`src/rtl/seq_adder_pkg.sv`:
```
// Shared types and sizing helpers for the digit-serial adder.
package seq_adder_pkg;

    typedef enum logic [1:0] {
        IDLE = 2'd0,
        RUN  = 2'd1,
        DONE = 2'd2
    } state_t;

    function automatic int calc_ndig(input int width, input int digit);
        return width / digit;
    endfunction

    // Counter needs at least one bit even when a single digit covers the word.
    function automatic int calc_cnt_w(input int ndig);
        return (ndig > 1) ? $clog2(ndig) : 1;
    endfunction

endpackage

```
`src/rtl/seq_adder_digit_add.sv`:
```
// Combinational DIGIT-bit ripple of full adders; exposes the carry into the
// MSB so the caller can derive two's-complement overflow.
module digit_add #(
    parameter int DIGIT = 4
) (
    input  logic [DIGIT-1:0] a,
    input  logic [DIGIT-1:0] b,
    input  logic             cin,
    output logic [DIGIT-1:0] sum,
    output logic             cout,
    output logic             c_msb
);

    logic [DIGIT:0] c;

    assign c[0] = cin;

    for (genvar i = 0; i < DIGIT; i++) begin : g_fa
        assign sum[i]  = a[i] ^ b[i] ^ c[i];
        assign c[i+1]  = (a[i] & b[i]) | (c[i] & (a[i] ^ b[i]));
    end

    assign cout  = c[DIGIT];
    assign c_msb = c[DIGIT-1];

endmodule

```
`src/rtl/seq_adder.sv`:
```
// Digit-serial adder/subtractor: one DIGIT-wide slice per clock through a
// single shared digit_add, result held in DONE until the consumer takes it.
module seq_adder
    import seq_adder_pkg::*;
#(
    parameter int WIDTH = 16,
    parameter int DIGIT = 4
) (
    input  logic             clk,
    input  logic             rst_n,
    input  logic             in_valid,
    output logic             in_ready,
    input  logic [WIDTH-1:0] A,
    input  logic [WIDTH-1:0] B,
    input  logic             C_in,
    input  logic             SUB,
    output logic             out_valid,
    input  logic             out_ready,
    output logic [WIDTH-1:0] S,
    output logic             C_out,
    output logic             V,
    output logic [1:0]       dbg_state
);

    localparam int NDIG  = calc_ndig(WIDTH, DIGIT);
    localparam int CNT_W = calc_cnt_w(NDIG);
    localparam logic [CNT_W-1:0] LAST = CNT_W'(NDIG - 1);

    // Handshake: a transfer happens on a rising edge where valid and ready are
    // both 1; valid never waits on ready and is held by its source until then.
    state_t           state_q, state_d;
    logic             accept, step, last_digit;
    logic [WIDTH-1:0] a_q, b_q;
    logic             carry_q;
    logic [CNT_W-1:0] cnt_q;
    logic [DIGIT-1:0] a_dig [NDIG];
    logic [DIGIT-1:0] b_dig [NDIG];
    logic [DIGIT-1:0] d_sum;
    logic             d_cout, d_cmsb;

    assign accept     = in_ready & in_valid;
    assign step       = (state_q == RUN);
    assign last_digit = (cnt_q == LAST);
    assign dbg_state  = state_q;

    always_ff @(posedge clk or negedge rst_n) begin
        if (!rst_n) state_q <= IDLE;
        else        state_q <= state_d;
    end

    always_comb begin
        state_d   = state_q;
        in_ready  = 1'b0;
        out_valid = 1'b0;
        case (state_q)
            IDLE: begin
                in_ready = 1'b1;
                if (in_valid) state_d = RUN;
            end
            RUN:  if (last_digit) state_d = DONE;
            DONE: begin
                out_valid = 1'b1;
                if (out_ready) state_d = IDLE;
            end
            default: state_d = IDLE;
        endcase
    end

    // Subtraction is folded in at capture time: B is inverted and the carry
    // seeded to 1, so the RUN loop only ever adds.
    always_ff @(posedge clk or negedge rst_n) begin
        if (!rst_n) begin
            a_q     <= '0;
            b_q     <= '0;
            carry_q <= 1'b0;
            cnt_q   <= '0;
            C_out   <= 1'b0;
            V       <= 1'b0;
        end else if (accept) begin
            a_q     <= A;
            b_q     <= SUB ? ~B : B;
            carry_q <= SUB | C_in;
            cnt_q   <= '0;
        end else if (step) begin
            carry_q <= d_cout;
            cnt_q   <= cnt_q + 1'b1;
            if (last_digit) begin
                C_out <= d_cout;
                V     <= d_cout ^ d_cmsb;
            end
        end
    end

    for (genvar g = 0; g < NDIG; g++) begin : g_dig
        assign a_dig[g] = a_q[g*DIGIT +: DIGIT];
        assign b_dig[g] = b_q[g*DIGIT +: DIGIT];

        always_ff @(posedge clk or negedge rst_n) begin
            if (!rst_n)
                S[g*DIGIT +: DIGIT] <= '0;
            else if (step && (cnt_q == CNT_W'(g)))
                S[g*DIGIT +: DIGIT] <= d_sum;
        end
    end

    digit_add #(.DIGIT(DIGIT)) u_digit_add (
        .a     (a_dig[cnt_q]),
        .b     (b_dig[cnt_q]),
        .cin   (carry_q),
        .sum   (d_sum),
        .cout  (d_cout),
        .c_msb (d_cmsb)
    );

endmodule

```
`config.mk`:
```
export PLATFORM = ihp-sg13g2
export DESIGN_NAME = seq_adder
export DESIGN_NICKNAME = d
export VERILOG_FILES = /design/src/rtl/seq_adder_pkg.sv /design/src/rtl/seq_adder_digit_add.sv /design/src/rtl/seq_adder.sv
export SDC_FILE = /design/constraint.sdc
export NUM_CORES = 1
export LEC_CHECK = 0
export ABC_AREA = 1
export BUFFER_PORTS_ARGS = -buffer_cell sg13g2_buf_2
export CAP_MARGIN = 25
export CORE_MARGIN = 17
export CORE_UTILIZATION = 50
export CTS_CLUSTER_DIAMETER = 60
export CTS_CLUSTER_SIZE = 6
export DETAILED_ROUTE_END_ITERATION = 10
export GPL_TIMING_DRIVEN = 1
export PLACE_DENSITY = 0.78
export REMOVE_ABC_BUFFERS = 1
export SLEW_MARGIN = 20
export SYNTH_ARGS = -nofsm -noshare
export SYNTH_HDL_FRONTEND = slang
export SYNTH_SLANG_ARGS = --single-unit
```
`constraint.sdc`:
```
create_clock -name clk -period 1.15 [get_ports clk]
set_input_delay 0.23 -clock clk [delete_from_list [all_inputs] [get_ports clk]]
set_output_delay 0.23 -clock clk [all_outputs]
set_load 0.05 [all_outputs]
```
## Yosys cells after proc, flatten, opt, wreduce, memory -nomap -nowiden

Cells that the tools add are included.

| cells by class | value |
|---|---|
| div/mod/pow operators | 0 |
| add/subtract/negate cells | 1 |
| bitwise gates (word level) | 26 |
| multipliers | 0 |
| reduce and logical (&&, ||, !) cells | 9 |
| equality and inequality tests | 8 |
| muxes and demuxes | 17 |
| magnitude comparators | 1 |
| shift operators | 0 |

Operators by type and width:

| kind | number |
|---|---|
| binary-select mux 4 bit (select 2 bit) | 2 |
| 2-to-1 mux 16 bit | 1 |
| 2-to-1 mux 4 bit | 4 |
| NOT 16 bit | 1 |
| 2-to-1 mux 2 bit | 5 |
| bitwise AND 1 bit | 9 |
| bitwise XOR 1 bit | 9 |
| == test 2 bit, second input constant | 3 |
| case mux 2 bit (3 select lines) | 1 |
| AND reduction 3 bit | 2 |
| bitwise OR 1 bit | 5 |
| == test 2 x 1 -> 1 bit, second input constant | 2 |
| logical AND 1 bit | 4 |
| logical NOT 2 bit | 2 |
| 2-to-1 mux 1 bit | 4 |
| inequality test 2 bit, second input constant | 2 |
| >= comparator 3 bit, second input constant | 1 |
| NOT 2 -> 3 bit | 1 |
| adder 2 x 1 -> 2 bit, second input constant | 1 |
| inequality test 2 x 1 -> 1 bit, second input constant | 1 |
| nonzero test 2 bit | 1 |
| NOT 1 bit | 1 |

| word-level totals | value |
|---|---|
| bits in read-only memories | 0 |
| register bits | 55 |
| bits in latches | 0 |
| bits of input ports | 38 |
| output and inout bits | 22 |
| word-level logic and storage cells | 73 |
| bits in writable memories | 0 |
| memories kept | 0 |

## Logic depth before layout (Yosys ltp)

Gate-level depths: netlist (run 1).

| logic depth | value |
|---|---|
| word-level depth | 15 |
| mapped depth | 15 |
| gate-level depth less buffers | 14 |

## Cells and area by module

A second synthesis (run 1) with hierarchy kept.

| second synthesis, totals | value |
|---|---|
| cell total of the unflattened synthesis | 296 |
| area, all modules | 4829.7 µm² |

Modules (own cells, without submodules):

| module | area each (µm²) | cells an instance | instances | sequential area each (µm²) |
|---|---|---|---|---|
| seq_adder | 4593.9 | 272 | 1 | 2694.4 |
| digit_add | 235.9 | 24 | 1 | 0.0 |

## Least setup slack after synthesis (run 1)

No wires, ideal clock.

| timing path | value |
|---|---|
| path type | reg-to-reg |
| start | register state_q[0] (netlist: dbg_state[0]) |
| end | register a_q[5] |
| clock period less this slack | 1.400 ns |
| stages on the path, launching flop included | 6 |
| setup slack | -0.250 ns |
| data required time | 1.032 ns |
| setup time | 0.118 ns |
| buffers on the path | 2 |
| data arrival time | 1.282 ns |
| path through | dfrbpq_1 -> nor2_1 -> nand2_1 -> buf_1 -> buf_1 -> mux2_1 |

| on the way | value |
|---|---|
| cells in the longest elaborated chain, start to end | 3 |

RTL lines:

| item | RTL line | RTL |
|---|---|---|
| start: declaration | seq_adder.sv:31 | `state_t state_q, state_d;` |
| start signal: assignment | seq_adder.sv:48 | `else state_q <= state_d;` |
| logical NOT 2 bit | seq_adder.sv:55 | `case (state_q)` |
| 2-to-1 mux 1 bit | seq_adder.sv:55 |  |
| via in_ready | seq_adder.sv:12 | `output logic in_ready,` |
| bitwise AND 1 bit | seq_adder.sv:41 | `assign accept = in_ready & in_valid;` |
| end signal: assignment | seq_adder.sv:73 | `a_q <= '0;` |
| end signal: assignment | seq_adder.sv:80 | `a_q <= A;` |
| end: declaration | seq_adder.sv:33 | `logic [WIDTH-1:0] a_q, b_q;` |

The timed path passes the listed nets, and every way through them passes these cells.
A chain may end at the register's enable or synchronous reset.

## Final worst setup path (run 1)

| timing path | value |
|---|---|
| start | register cnt_q[1] |
| end | register S[7] |

| on the way | value |
|---|---|
| cells in the longest elaborated chain, start to end | 12 |
| elaborated cells on any way between the ends | 23 |
| classes of those cells | 1 x eq/ne; 6 x mux; 15 x bitwise; 1 x reduce/logical |

RTL lines:

| item | RTL line | RTL |
|---|---|---|
| start: declaration | seq_adder.sv:35 | `logic [CNT_W-1:0] cnt_q;` |
| start signal: assignment | seq_adder.sv:86 | `cnt_q <= cnt_q + 1'b1;` |
| NOT 2 -> 3 bit (not written as such) | seq_adder.sv:107, seq_adder.sv:108 |  |
| binary-select mux 4 bit (select 2 bit) (on tied branches) | seq_adder.sv:107, seq_adder.sv:108 |  |
| 2-to-1 mux 4 bit (on tied branches) (2 in a row) | seq_adder.sv:107, seq_adder.sv:108 |  |
| bitwise XOR 1 bit | seq_adder_digit_add.sv:20 | `assign c[i+1] = (a[i] & b[i]) \| (c[i] & (a[i] ^ b[i]));` |
| bitwise AND 1 bit | seq_adder_digit_add.sv:20 |  |
| bitwise OR 1 bit | seq_adder_digit_add.sv:20 |  |
| bitwise AND 1 bit | seq_adder_digit_add.sv:20 |  |
| bitwise OR 1 bit | seq_adder_digit_add.sv:20 |  |
| bitwise AND 1 bit | seq_adder_digit_add.sv:20 |  |
| bitwise OR 1 bit | seq_adder_digit_add.sv:20 |  |
| bitwise XOR 1 bit | seq_adder_digit_add.sv:19 | `assign sum[i] = a[i] ^ b[i] ^ c[i];` |
| end signal: indexed assignment | seq_adder.sv:102 | `S[g*DIGIT +: DIGIT] <= d_sum;` |
| end: declaration | seq_adder.sv:19 | `output logic [WIDTH-1:0] S,` |

Parallel ways exist; a longest one is shown, timed or not. The select of a mux whose other input is x is not followed.

==> results.py, run 1 <==
metrics = {
    "run_status": {
        "status": "finished, violations left",
        "violations": "setup timing",
    },
    "floorplanning": {
        "die_h_um": 133,
        "start_util_pct": 52.7,
        "io-pin-count": 60,
        "placementRows": 25,
        "coreArea_um2": 9340,
        "die_w_um": 133,
        "n_tap_cell": 0,
        "dieArea_um2": 17700,
    },
    "place": {
        "io_buffers": 59,
        "place_hpwl_um": 7050,
        "post-place-ws_ns": -0.245,
        "gp_congestion": 0.489,
    },
    "timing": {
        "hold_violations": 0,
        "clock_skew_ns": 0.00563,
        "setup_violations": 19,
        "worst_slew_pin_slew_ns": 0.216,
        "fmax_ghz": 0.727,
        "fin_crit_ns": 1.37,
        "holdWs_ns": 0.181,
        "finalWorstSetupSlack_ns": -0.225,
        "drv_fanout": 0,
        "slew_headroom_pct": 91.4,
        "final_max_slew_viol_count": 0,
        "rsz0062_at_grt": "yes",
        "finalCritPeriodShare_pct": 120,
    },
    "hold_path": {
        "hold_depth": 3,
        "hold_class": "input pin to register",
    },
    "yosys": {
        "syn_avg_cell_area_um2": 17.4,
        "seq_area_frac_synth_pct": 54.8,
        "ys_types": 21,
        "synth_cells": 283,
        "yosys_warnings": 1,
        "netlist_area_um2": 4920,
        "synth-seq-cells": 55,
    },
    "global_routing": {
        "grt_use_total_pct": 7.09,
        "grt_pass1_vias": 2329,
        "grt_pass1_wl_um": 14000,
        "gr-total-overflow": 0,
        "antenna_found_initial": 0,
        "grt_max_degree": 9,
    },
    "setup_path": {
        "rr_worst_depth": 13,
        "crit_required_ns": 1.27,
        "startpoint_type": "register",
        "crit_arrival_ns": 1.49,
        "cp-end-kind": "register",
        "crit_fanout": 5,
        "crit_type": "register to register",
    },
    "clock_tree": {
        "cts_hold_buf": 0,
        "cts_tree": "built",
        "h-tree-depth": 3,
        "cts_sinks": 55,
        "clock_latency_ns": 0.24,
        "clk_path_buf_depth": 2,
        "cts_made_buffers": 9,
        "cts-root-buf": "buf_4",
        "clk_pin_slew_ns": 0.05,
    },
    "power_and_ir_drop": {
        "power_mw": 8.97,
        "leakage_nw": 237,
        "irDropWorstVdd_mv": 14.7,
        "p_per_area_nw_per_um2": 1470,
    },
    "routing": {
        "vias": 2230,
        "finalWirelength_um": 8860,
        "drt.antenna.violating_nets": 0,
        "routedWlPerCell_um": 21.7,
        "drc_errors": 0,
        "vias_per_cell": 5.45,
        "dr.pass1.iters": 4,
        "drt_iter0_markers": 132,
    },
    "layout": {
        "layout-drive-gt1-share_pct": 31.1,
        "most-common-layout-cells": "buf_2, dfrbpq_1, buf_1",
        "antenna_cells": 0,
        "nFillCells": 490,
        "final_common_cell": "buf_2",
        "area_delta_synth_final_pct": 23.7,
        "final_nets": 448,
    },
    "run": {
        "maxCapViolations": 0,
    },
}
final timing paths:
kind,from,end,slack (ns)
setup / recovery,cnt_q[1],S[7],-0.22
hold / removal,A[13],a_q[13],0.18
setup reg to reg,cnt_q[1],S[7],-0.22
hold reg to reg,b_q[10],b_q[10],0.29
max in group asynchronous,rst_n,S[0],0.58
min in group asynchronous,rst_n,b_q[1],0.25
registers in the layout, summed over array words and instances (netlist names):
register / count
S: 16
a_q: 16
dbg_state: 2
b_q: 16
V: 1
C_out: 1
carry_q: 1
cnt_q: 2
area by class of cell:
class | count | area [µm²] | share of cell area [%]
Clock buffer | 9 | 131 | 2.15
Clock inverter | 1 | 5.44 | 0.0894
Inverter | 15 | 94.3 | 1.55
Multi-Input combinational cell | 203 | 2060 | 33.8
Sequential cell | 55 | 2700 | 44.3
Timing Repair Buffer | 126 | 1100 | 18.1
synth_stat cells, drive strengths merged:
cell type / count / share of area, %
inv: 15 / 1.9
nor2b: 1 / 0.18
and2: 1 / 0.18
nand2: 71 / 11
buf: 10 / 3.0
mux2: 14 / 5.2
nand2b: 3 / 0.55
a22oi: 5 / 1.1
nand3: 11 / 2.0
o21ai: 27 / 5.0
xor2: 1 / 0.29
a221oi: 1 / 0.29
xnor2: 19 / 5.6
a21oi: 18 / 3.4
dfrbpq: 55 / 55
nor2: 31 / 5.2
through the flow:
step	instances	utilization [%]	TNS, ns	area (µm²)
4_1_cts	408	64.7	-2.18	6040
6_report	409	65.1	-2.79	6090
5_1_grt	409	65.1	-4.45	6090
2_1_floorplan	273	-	-33.90	4770
3_5_place_dp	388	61.9	-3.17	5790
3_3_place_gp	388	61.9	-2.39	5790
critical path, cell delays in order, from the launching register on:
cell      delay (ns)
dfrbpq_2        0.23
buf_1           0.09
nand2_2         0.10
o21ai_1         0.15
nor2_1          0.08
nand2_2         0.05
nand2_2         0.04
o21ai_1         0.17
nand2_2         0.10
nand2_2         0.06
nand2_2         0.05
nand2_2         0.06
nand2_2         0.06
nand2_2         0.03
where the power goes:
group | total (mW) | switching, mW | internal, mW
clock | 0.670 | 0.378 | 0.291
combinational | 4.09 | 2.47 | 1.62
sequential | 4.21 | 0.351 | 3.86
routing by layer:
metal   wire length [µm]  track usage, %  vias up
Metal4               299               0        2
Metal3              3880            11.3       47
Metal5                24               0        -
Metal2              4660            17.8      954
Metal1                 -               -     1227
cells by family (layout without fill, tap and decap cells):
family	after synthesis	in the layout	synth area share [%]
AOI/OAI and AO/OA	51	51	9.80
and+or+nand+nor	118	118	19.5
xor gates and xnor gates	20	20	5.90
buffers and inverters	25	151	4.90
muxes	14	14	5.16
DFF	55	55	54.8
what timing repair did:
| item | in CTS | in global routing |
|---|---|---|
| endpoints found under the setup margin | 19 | 21 |
| setup buffers | 11 | 1 |
| pin swaps | 10 | 13 |
| gates resized for setup | 13 | 11 |
(Power assumes the default switching activity.)
==> inputs of run 2 (changes only) <==
--- a/config.mk
+++ b/config.mk
@@ -6,15 +6,15 @@
 export NUM_CORES = 1
 export LEC_CHECK = 0
 export ABC_AREA = 1
-export BUFFER_PORTS_ARGS = -buffer_cell sg13g2_buf_2
 export CAP_MARGIN = 25
 export CORE_MARGIN = 17
-export CORE_UTILIZATION = 50
+export CORE_UTILIZATION = 55
 export CTS_CLUSTER_DIAMETER = 60
 export CTS_CLUSTER_SIZE = 6
 export DETAILED_ROUTE_END_ITERATION = 10
+export DONT_BUFFER_PORTS = 1
 export GPL_TIMING_DRIVEN = 1
-export PLACE_DENSITY = 0.78
+export PLACE_DENSITY = 0.77
 export REMOVE_ABC_BUFFERS = 1
 export SLEW_MARGIN = 20
 export SYNTH_ARGS = -nofsm -noshare
==> results.py, run 2 (synthesis gave the netlist of run 1 again) <==
metrics = {
    "place": {
        "place_inst": 322,
        "place_hpwl_um": 6270,
        "post-place-ws_ns": -0.285,
        "place_area_um2": 5170,
        "io_buffers": 0,
        "gp_congestion": 0.491,
    },
    "setup_path": {
        "worst-path-buf-inv": 2,
        "crit_arrival_ns": 1.49,
        "crit_required_ns": 1.26,
        "critPathTopFamily": "simple AND/OR/NAND/NOR gates",
        "crit_chain": "buf_1, nor2_2, buf_2, a22oi_1, nand2_2, nand2_2, nand2_2, o21ai_1, nand2_2, nand2_2, nand2_2, nand2_2, nand2_1, nand2_1",
        "crit_type": "register to register",
        "startpoint_type": "register",
        "cp-end-kind": "register",
        "startpoint": "cnt_q[0]",
        "regToRegStartpoint": "cnt_q[0]",
        "slowest_delay_ns": 0.21,
        "crit_fanout": 5,
        "crit_top_cell": "nand2_2",
        "cp_slowest_cell": "dfrbpq_2",
    },
    "layout": {
        "stdcell_count": 342,
        "layout-drive-gt1-share_pct": 16.1,
        "final_nets": 381,
        "antenna_cells": 0,
        "most-common-layout-cells": "nand2_1, dfrbpq_1, buf_1",
        "multi_input_area_um2": 2020,
        "register_area_um2": 2700,
        "area_delta_synth_final_pct": 10.3,
        "post-route-cell-area_um2": 5430,
        "nFillCells": 443,
        "reg.largest.list": "S (16), a_q (16), b_q (16)",
        "final_common_cell": "nand2_1",
    },
    "clock_tree": {
        "cts_made_buffers": 9,
        "clock_latency_ns": 0.23,
        "cts_tree": "built",
        "cts_sinks": 55,
        "clk_pin_slew_ns": 0.05,
        "cts-root-buf": "buf_4",
        "clk_path_buf_depth": 2,
        "h-tree-depth": 3,
        "cts_hold_buf": 0,
    },
    "timing": {
        "fin_crit_ns": 1.38,
        "holdWs_ns": 0.0988,
        "finalCritPeriodShare_pct": 120,
        "fmax_ghz": 0.723,
        "setup_violations": 19,
        "hold_violations": 0,
        "rsz0062_at_grt": "yes",
        "slew_headroom_pct": 89.8,
        "drv_fanout": 0,
        "worst_slew_pin_slew_ns": 0.255,
        "clock_skew_ns": 0.00598,
        "final_max_slew_viol_count": 0,
        "finalWorstSetupSlack_ns": -0.233,
    },
    "routing": {
        "vias_per_cell": 5.77,
        "finalWirelength_um": 8110,
        "drc_errors": 0,
        "drt.antenna.violating_nets": 0,
        "drt_iter0_markers": 128,
        "dr.pass1.iters": 4,
        "routedWlPerCell_um": 23.7,
        "vias": 1973,
    },
    "floorplanning": {
        "coreArea_um2": 8530,
        "dieArea_um2": 16500,
        "placementRows": 24,
        "start_util_pct": 57.7,
        "io-pin-count": 60,
        "die_h_um": 129,
        "n_tap_cell": 0,
        "die_w_um": 129,
    },
    "global_routing": {
        "gr-total-overflow": 0,
        "grt_max_degree": 56,
        "grt_pass1_vias": 2019,
        "antenna_found_initial": 0,
        "grt_use_total_pct": 7.01,
        "grt_pass1_wl_um": 12600,
    },
    "run_status": {
        "violations": "setup timing",
        "status": "finished, violations left",
    },
    "hold_path": {
        "hold_class": "input pin to asynchronous set/reset pin",
    },
    "run": {
        "maxCapViolations": 0,
    },
}
==> run 2: changes by cell type in the layout (fill, tap and decap cells not counted), sizes merged <==
| cell | before | now |
|---|---|---|
| buf | 135 | 68 |
==> run 2: layout make-up <==
| cell class | instances | area share (%) |
|---|---|---|
| timing repair buffer | 59 | 8.89 |
| inverter | 15 | 1.70 |
| multi-input combinational | 203 | 37.2 |
| clock buffer | 9 | 2.41 |
| clock inverter | 1 | 0.100 |
| sequential | 55 | 49.7 |
==> run 2: repair_timing <==
| action | 4_1_cts | 5_1_grt |
|---|---|---|
| setup endpoints to repair | 20 | 20 |
| setup buffers | 7 | 4 |
| resized for setup | 9 | 6 |
| pin swaps | 9 | 7 |
==> run 2: metal layers <==
layer,share of wire [%],wire (µm),track usage [%],up-vias
Metal1,-,-,-,1087
Metal2,52,4230,17.4,853
Metal3,45,3690,11.3,33
Metal4,2.3,188,0,0
Metal5,0,0,0,-
==> run 2: through the flow <==
step	setup TNS, ns	util [%]
after floorplan	-33.90	-
after global placement	-3.37	60.5
after detailed placement	-4.28	60.5
after CTS	-3.08	63.1
after global routing	-5.69	63.6
final	-3.41	63.6
==> run 2: path summary, 6_finish.rpt <==
check | to | slack, ns | cells after the start
setup reg to reg | S[3] | -0.23 | 14
hold reg to reg | b_q[2] | 0.29 | 2
max in group asynchronous | S[6] | 1.02 | 0
hold / removal | b_q[1] | 0.1 | 0
setup / recovery | S[3] | -0.23 | 14
min in group clk | a_q[13] | 0.11 | 2
==> run 2: worst register-to-register path, delay by kind of cell (launching register included) <==
family | cells | stage delay (ns)
simple gates | 10 | 0.59
buf+inv | 2 | 0.19
flops | 1 | 0.21
compound gates | 2 | 0.27
Power of run 2 is not shown: default switching activity piles up to over one toggle a cycle in this logic, so the estimate is an artifact.
==> inputs of run 3 (changes only) <==
--- a/config.mk
+++ b/config.mk
@@ -19,4 +19,5 @@
 export SLEW_MARGIN = 20
 export SYNTH_ARGS = -nofsm -noshare
 export SYNTH_HDL_FRONTEND = slang
+export SYNTH_HIERARCHICAL = 1
 export SYNTH_SLANG_ARGS = --single-unit
==> results.py, run 3 <==
metrics = {
    "run_status": {
        "status": "finished, violations left",
        "violations": "setup timing",
    },
    "yosys": {
        "ys_types": 19,
        "synth_top_area_share_pct": 55.8,
        "synth_flop_cell": "dfrbpq_1",
        "seq_area_frac_synth_pct": 55.8,
        "yosys_warnings": 4,
        "netlist_area_um2": 4830,
        "synth_cells": 296,
        "ys_top_cells_by_area": "dfrbpq_1, nand2_1, o21ai_1",
        "synthTopCellsByCount": "nand2_1, dfrbpq_1, o21ai_1",
        "synth-seq-cells": 55,
        "yosysMostFrequentCell": "nand2_1",
        "synth_top_area_cell": "dfrbpq_1",
        "syn_avg_cell_area_um2": 16.3,
    },
    "setup_path": {
        "cp-end-kind": "register",
        "startpoint_type": "register",
        "reg2reg_slack_ns": -0.25,
        "rr_worst_depth": 15,
        "crit_arrival_ns": 1.50,
        "regToRegStartpoint": "cnt_q[1]",
        "crit_fanout": 7,
        "r2r_end": "V",
        "crit_type": "register to register",
        "crit_required_ns": 1.25,
    },
    "floorplanning": {
        "coreArea_um2": 8450,
        "placementRows": 24,
        "dieArea_um2": 16300,
        "io-pin-count": 60,
        "start_util_pct": 57.2,
        "die_h_um": 128,
        "die_w_um": 128,
        "n_tap_cell": 0,
    },
    "routing": {
        "drc_errors": 0,
        "vias_per_cell": 5.82,
        "finalWirelength_um": 8450,
        "vias": 2037,
        "drt_iter0_markers": 109,
        "drt.antenna.violating_nets": 0,
        "routedWlPerCell_um": 24.1,
        "dr.pass1.iters": 4,
    },
    "clock_tree": {
        "h-tree-depth": 3,
        "clock_latency_ns": 0.23,
        "cts_tree": "built",
        "cts_made_buffers": 9,
        "cts_sinks": 55,
        "clk_path_buf_depth": 2,
        "cts-root-buf": "buf_4",
        "clk_pin_slew_ns": 0.05,
    },
    "place": {
        "gp_congestion": 0.496,
        "place_hpwl_um": 6320,
        "io_buffers": 0,
    },
    "timing": {
        "final_max_slew_viol_count": 0,
        "drv_fanout": 0,
        "fmax_ghz": 0.716,
        "hold_violations": 0,
        "setup_violations": 15,
        "clock_skew_ns": 0.00844,
        "finalWorstSetupSlack_ns": -0.247,
        "slew_headroom_pct": 89.9,
        "fin_crit_ns": 1.40,
        "finalCritPeriodShare_pct": 121,
        "worst_slew_pin_slew_ns": 0.252,
        "rsz0062_at_grt": "yes",
    },
    "layout": {
        "multi_input_area_um2": 1920,
        "most-common-layout-cells": "nand2_1, dfrbpq_1, o21ai_1",
        "final_nets": 389,
        "reg.largest.list": "S (16), a_q (16), b_q (16)",
        "area_delta_synth_final_pct": 11.5,
        "register_area_um2": 2700,
        "postLayoutCoreUtil_pct": 63.7,
        "final_common_cell": "nand2_1",
        "layout-drive-gt1-share_pct": 17.7,
        "antenna_cells": 0,
        "nFillCells": 427,
    },
    "global_routing": {
        "grt_pass1_vias": 2096,
        "grt_max_degree": 56,
        "grt_use_total_pct": 7.33,
        "grt_pass1_wl_um": 13000,
        "gr-total-overflow": 0,
        "antenna_found_initial": 0,
    },
    "hold_path": {
        "hold_class": "input pin to asynchronous set/reset pin",
    },
    "run": {
        "maxCapViolations": 0,
    },
}
[run 3: cell types whose count changed in the layout (fill, tap and decap cells not counted), sizes merged, moves of 2 or more]
cell | before | now
a21oi | 18 | 11
mux2 | 14 | 0
buf | 68 | 63
nor2b | 1 | 13
inv | 16 | 29
o21ai | 27 | 53
nor2 | 31 | 9
xor2 | 1 | 5
nand2b | 3 | 1
nand3 | 11 | 1
nand2 | 71 | 87
[run 3: final cells by class]
class	count	share of cell area, %
Clock buffer	9	2.43
Sequential cell	55	50.1
Clock inverter	1	0.101
Multi-Input combinational cell	203	35.7
Timing Repair Buffer	54	8.46
Inverter	28	3.20
[run 3: critical path, stage by stage, from the launching register on]
cell and delay, ns:
dfrbpq_2 0.22, inv_2 0.05, nor2_2 0.04, buf_8 0.09, a22oi_1 0.09, nand2_2 0.08, nor2_2 0.06, o21ai_1 0.09
nand2_1 0.07, nand2_2 0.06, nand2_2 0.06, nand2_2 0.07, nand2_2 0.04, nand2_2 0.07, xnor2_1 0.10, o21ai_1 0.08
[run 3: what timing repair did]
item                       4_1_cts  5_1_grt
hold buffers                     0        0
gates cloned                     0        0
setup endpoints to repair       19       19
gates resized for setup         16       11
setup buffers                    5        3
pin swaps                       24       11
[run 3: per-stage QoR]
step	setup WS [ns]	cell area, µm²	std cells	TNS [ns]	hold slack [ns]
4_1_cts	-0.245	5290	347	-3.04	0.0944
5_1_grt	-0.345	5380	350	-4.23	0.0722
3_3_place_gp	-0.237	5070	332	-2.85	0.279
2_1_floorplan	-0.352	4710	286	-12.91	0.265
3_5_place_dp	-0.335	5070	332	-4.30	0.281
6_report	-0.247	5380	350	-2.70	0.0969
[run 3: how the worst max path moves through the flow]
stage,startpoint,to,slack (ns),cells past startpoint
2_1_floorplan,dbg_state[0],a_q[0],-0.35,3
3_3_place_gp,cnt_q[1],carry_q,-0.24,14
3_5_place_dp,cnt_q[1],carry_q,-0.34,14
4_1_cts,cnt_q[1],S[7],-0.25,14
5_1_grt,cnt_q[0],carry_q,-0.35,13
6_report,cnt_q[1],V,-0.25,15
[run 3: cell families after synthesis]
| logic type | after synthesis | synth area share, % |
|---|---|---|
| buffers and inverters | 38 | 5.79 |
| AO/OA/AOI/OAI | 69 | 13.1 |
| flip-flops | 55 | 55.8 |
| AND/OR/NAND/NOR | 111 | 18.4 |
| XOR/XNOR | 23 | 6.91 |
[run 3: routing by layer]
metal   vias to the layer above  share of wire (%)  wire length (µm)  global-route usage [%]
Metal5                        -                  0                 0                       0
Metal4                        0                2.7               227                   0.352
Metal3                       39                 44              3760                    11.6
Metal2                      904                 53              4460                    18.1
Metal1                     1094                  -                 -                       -
Power of run 3 is left out for the same reason.
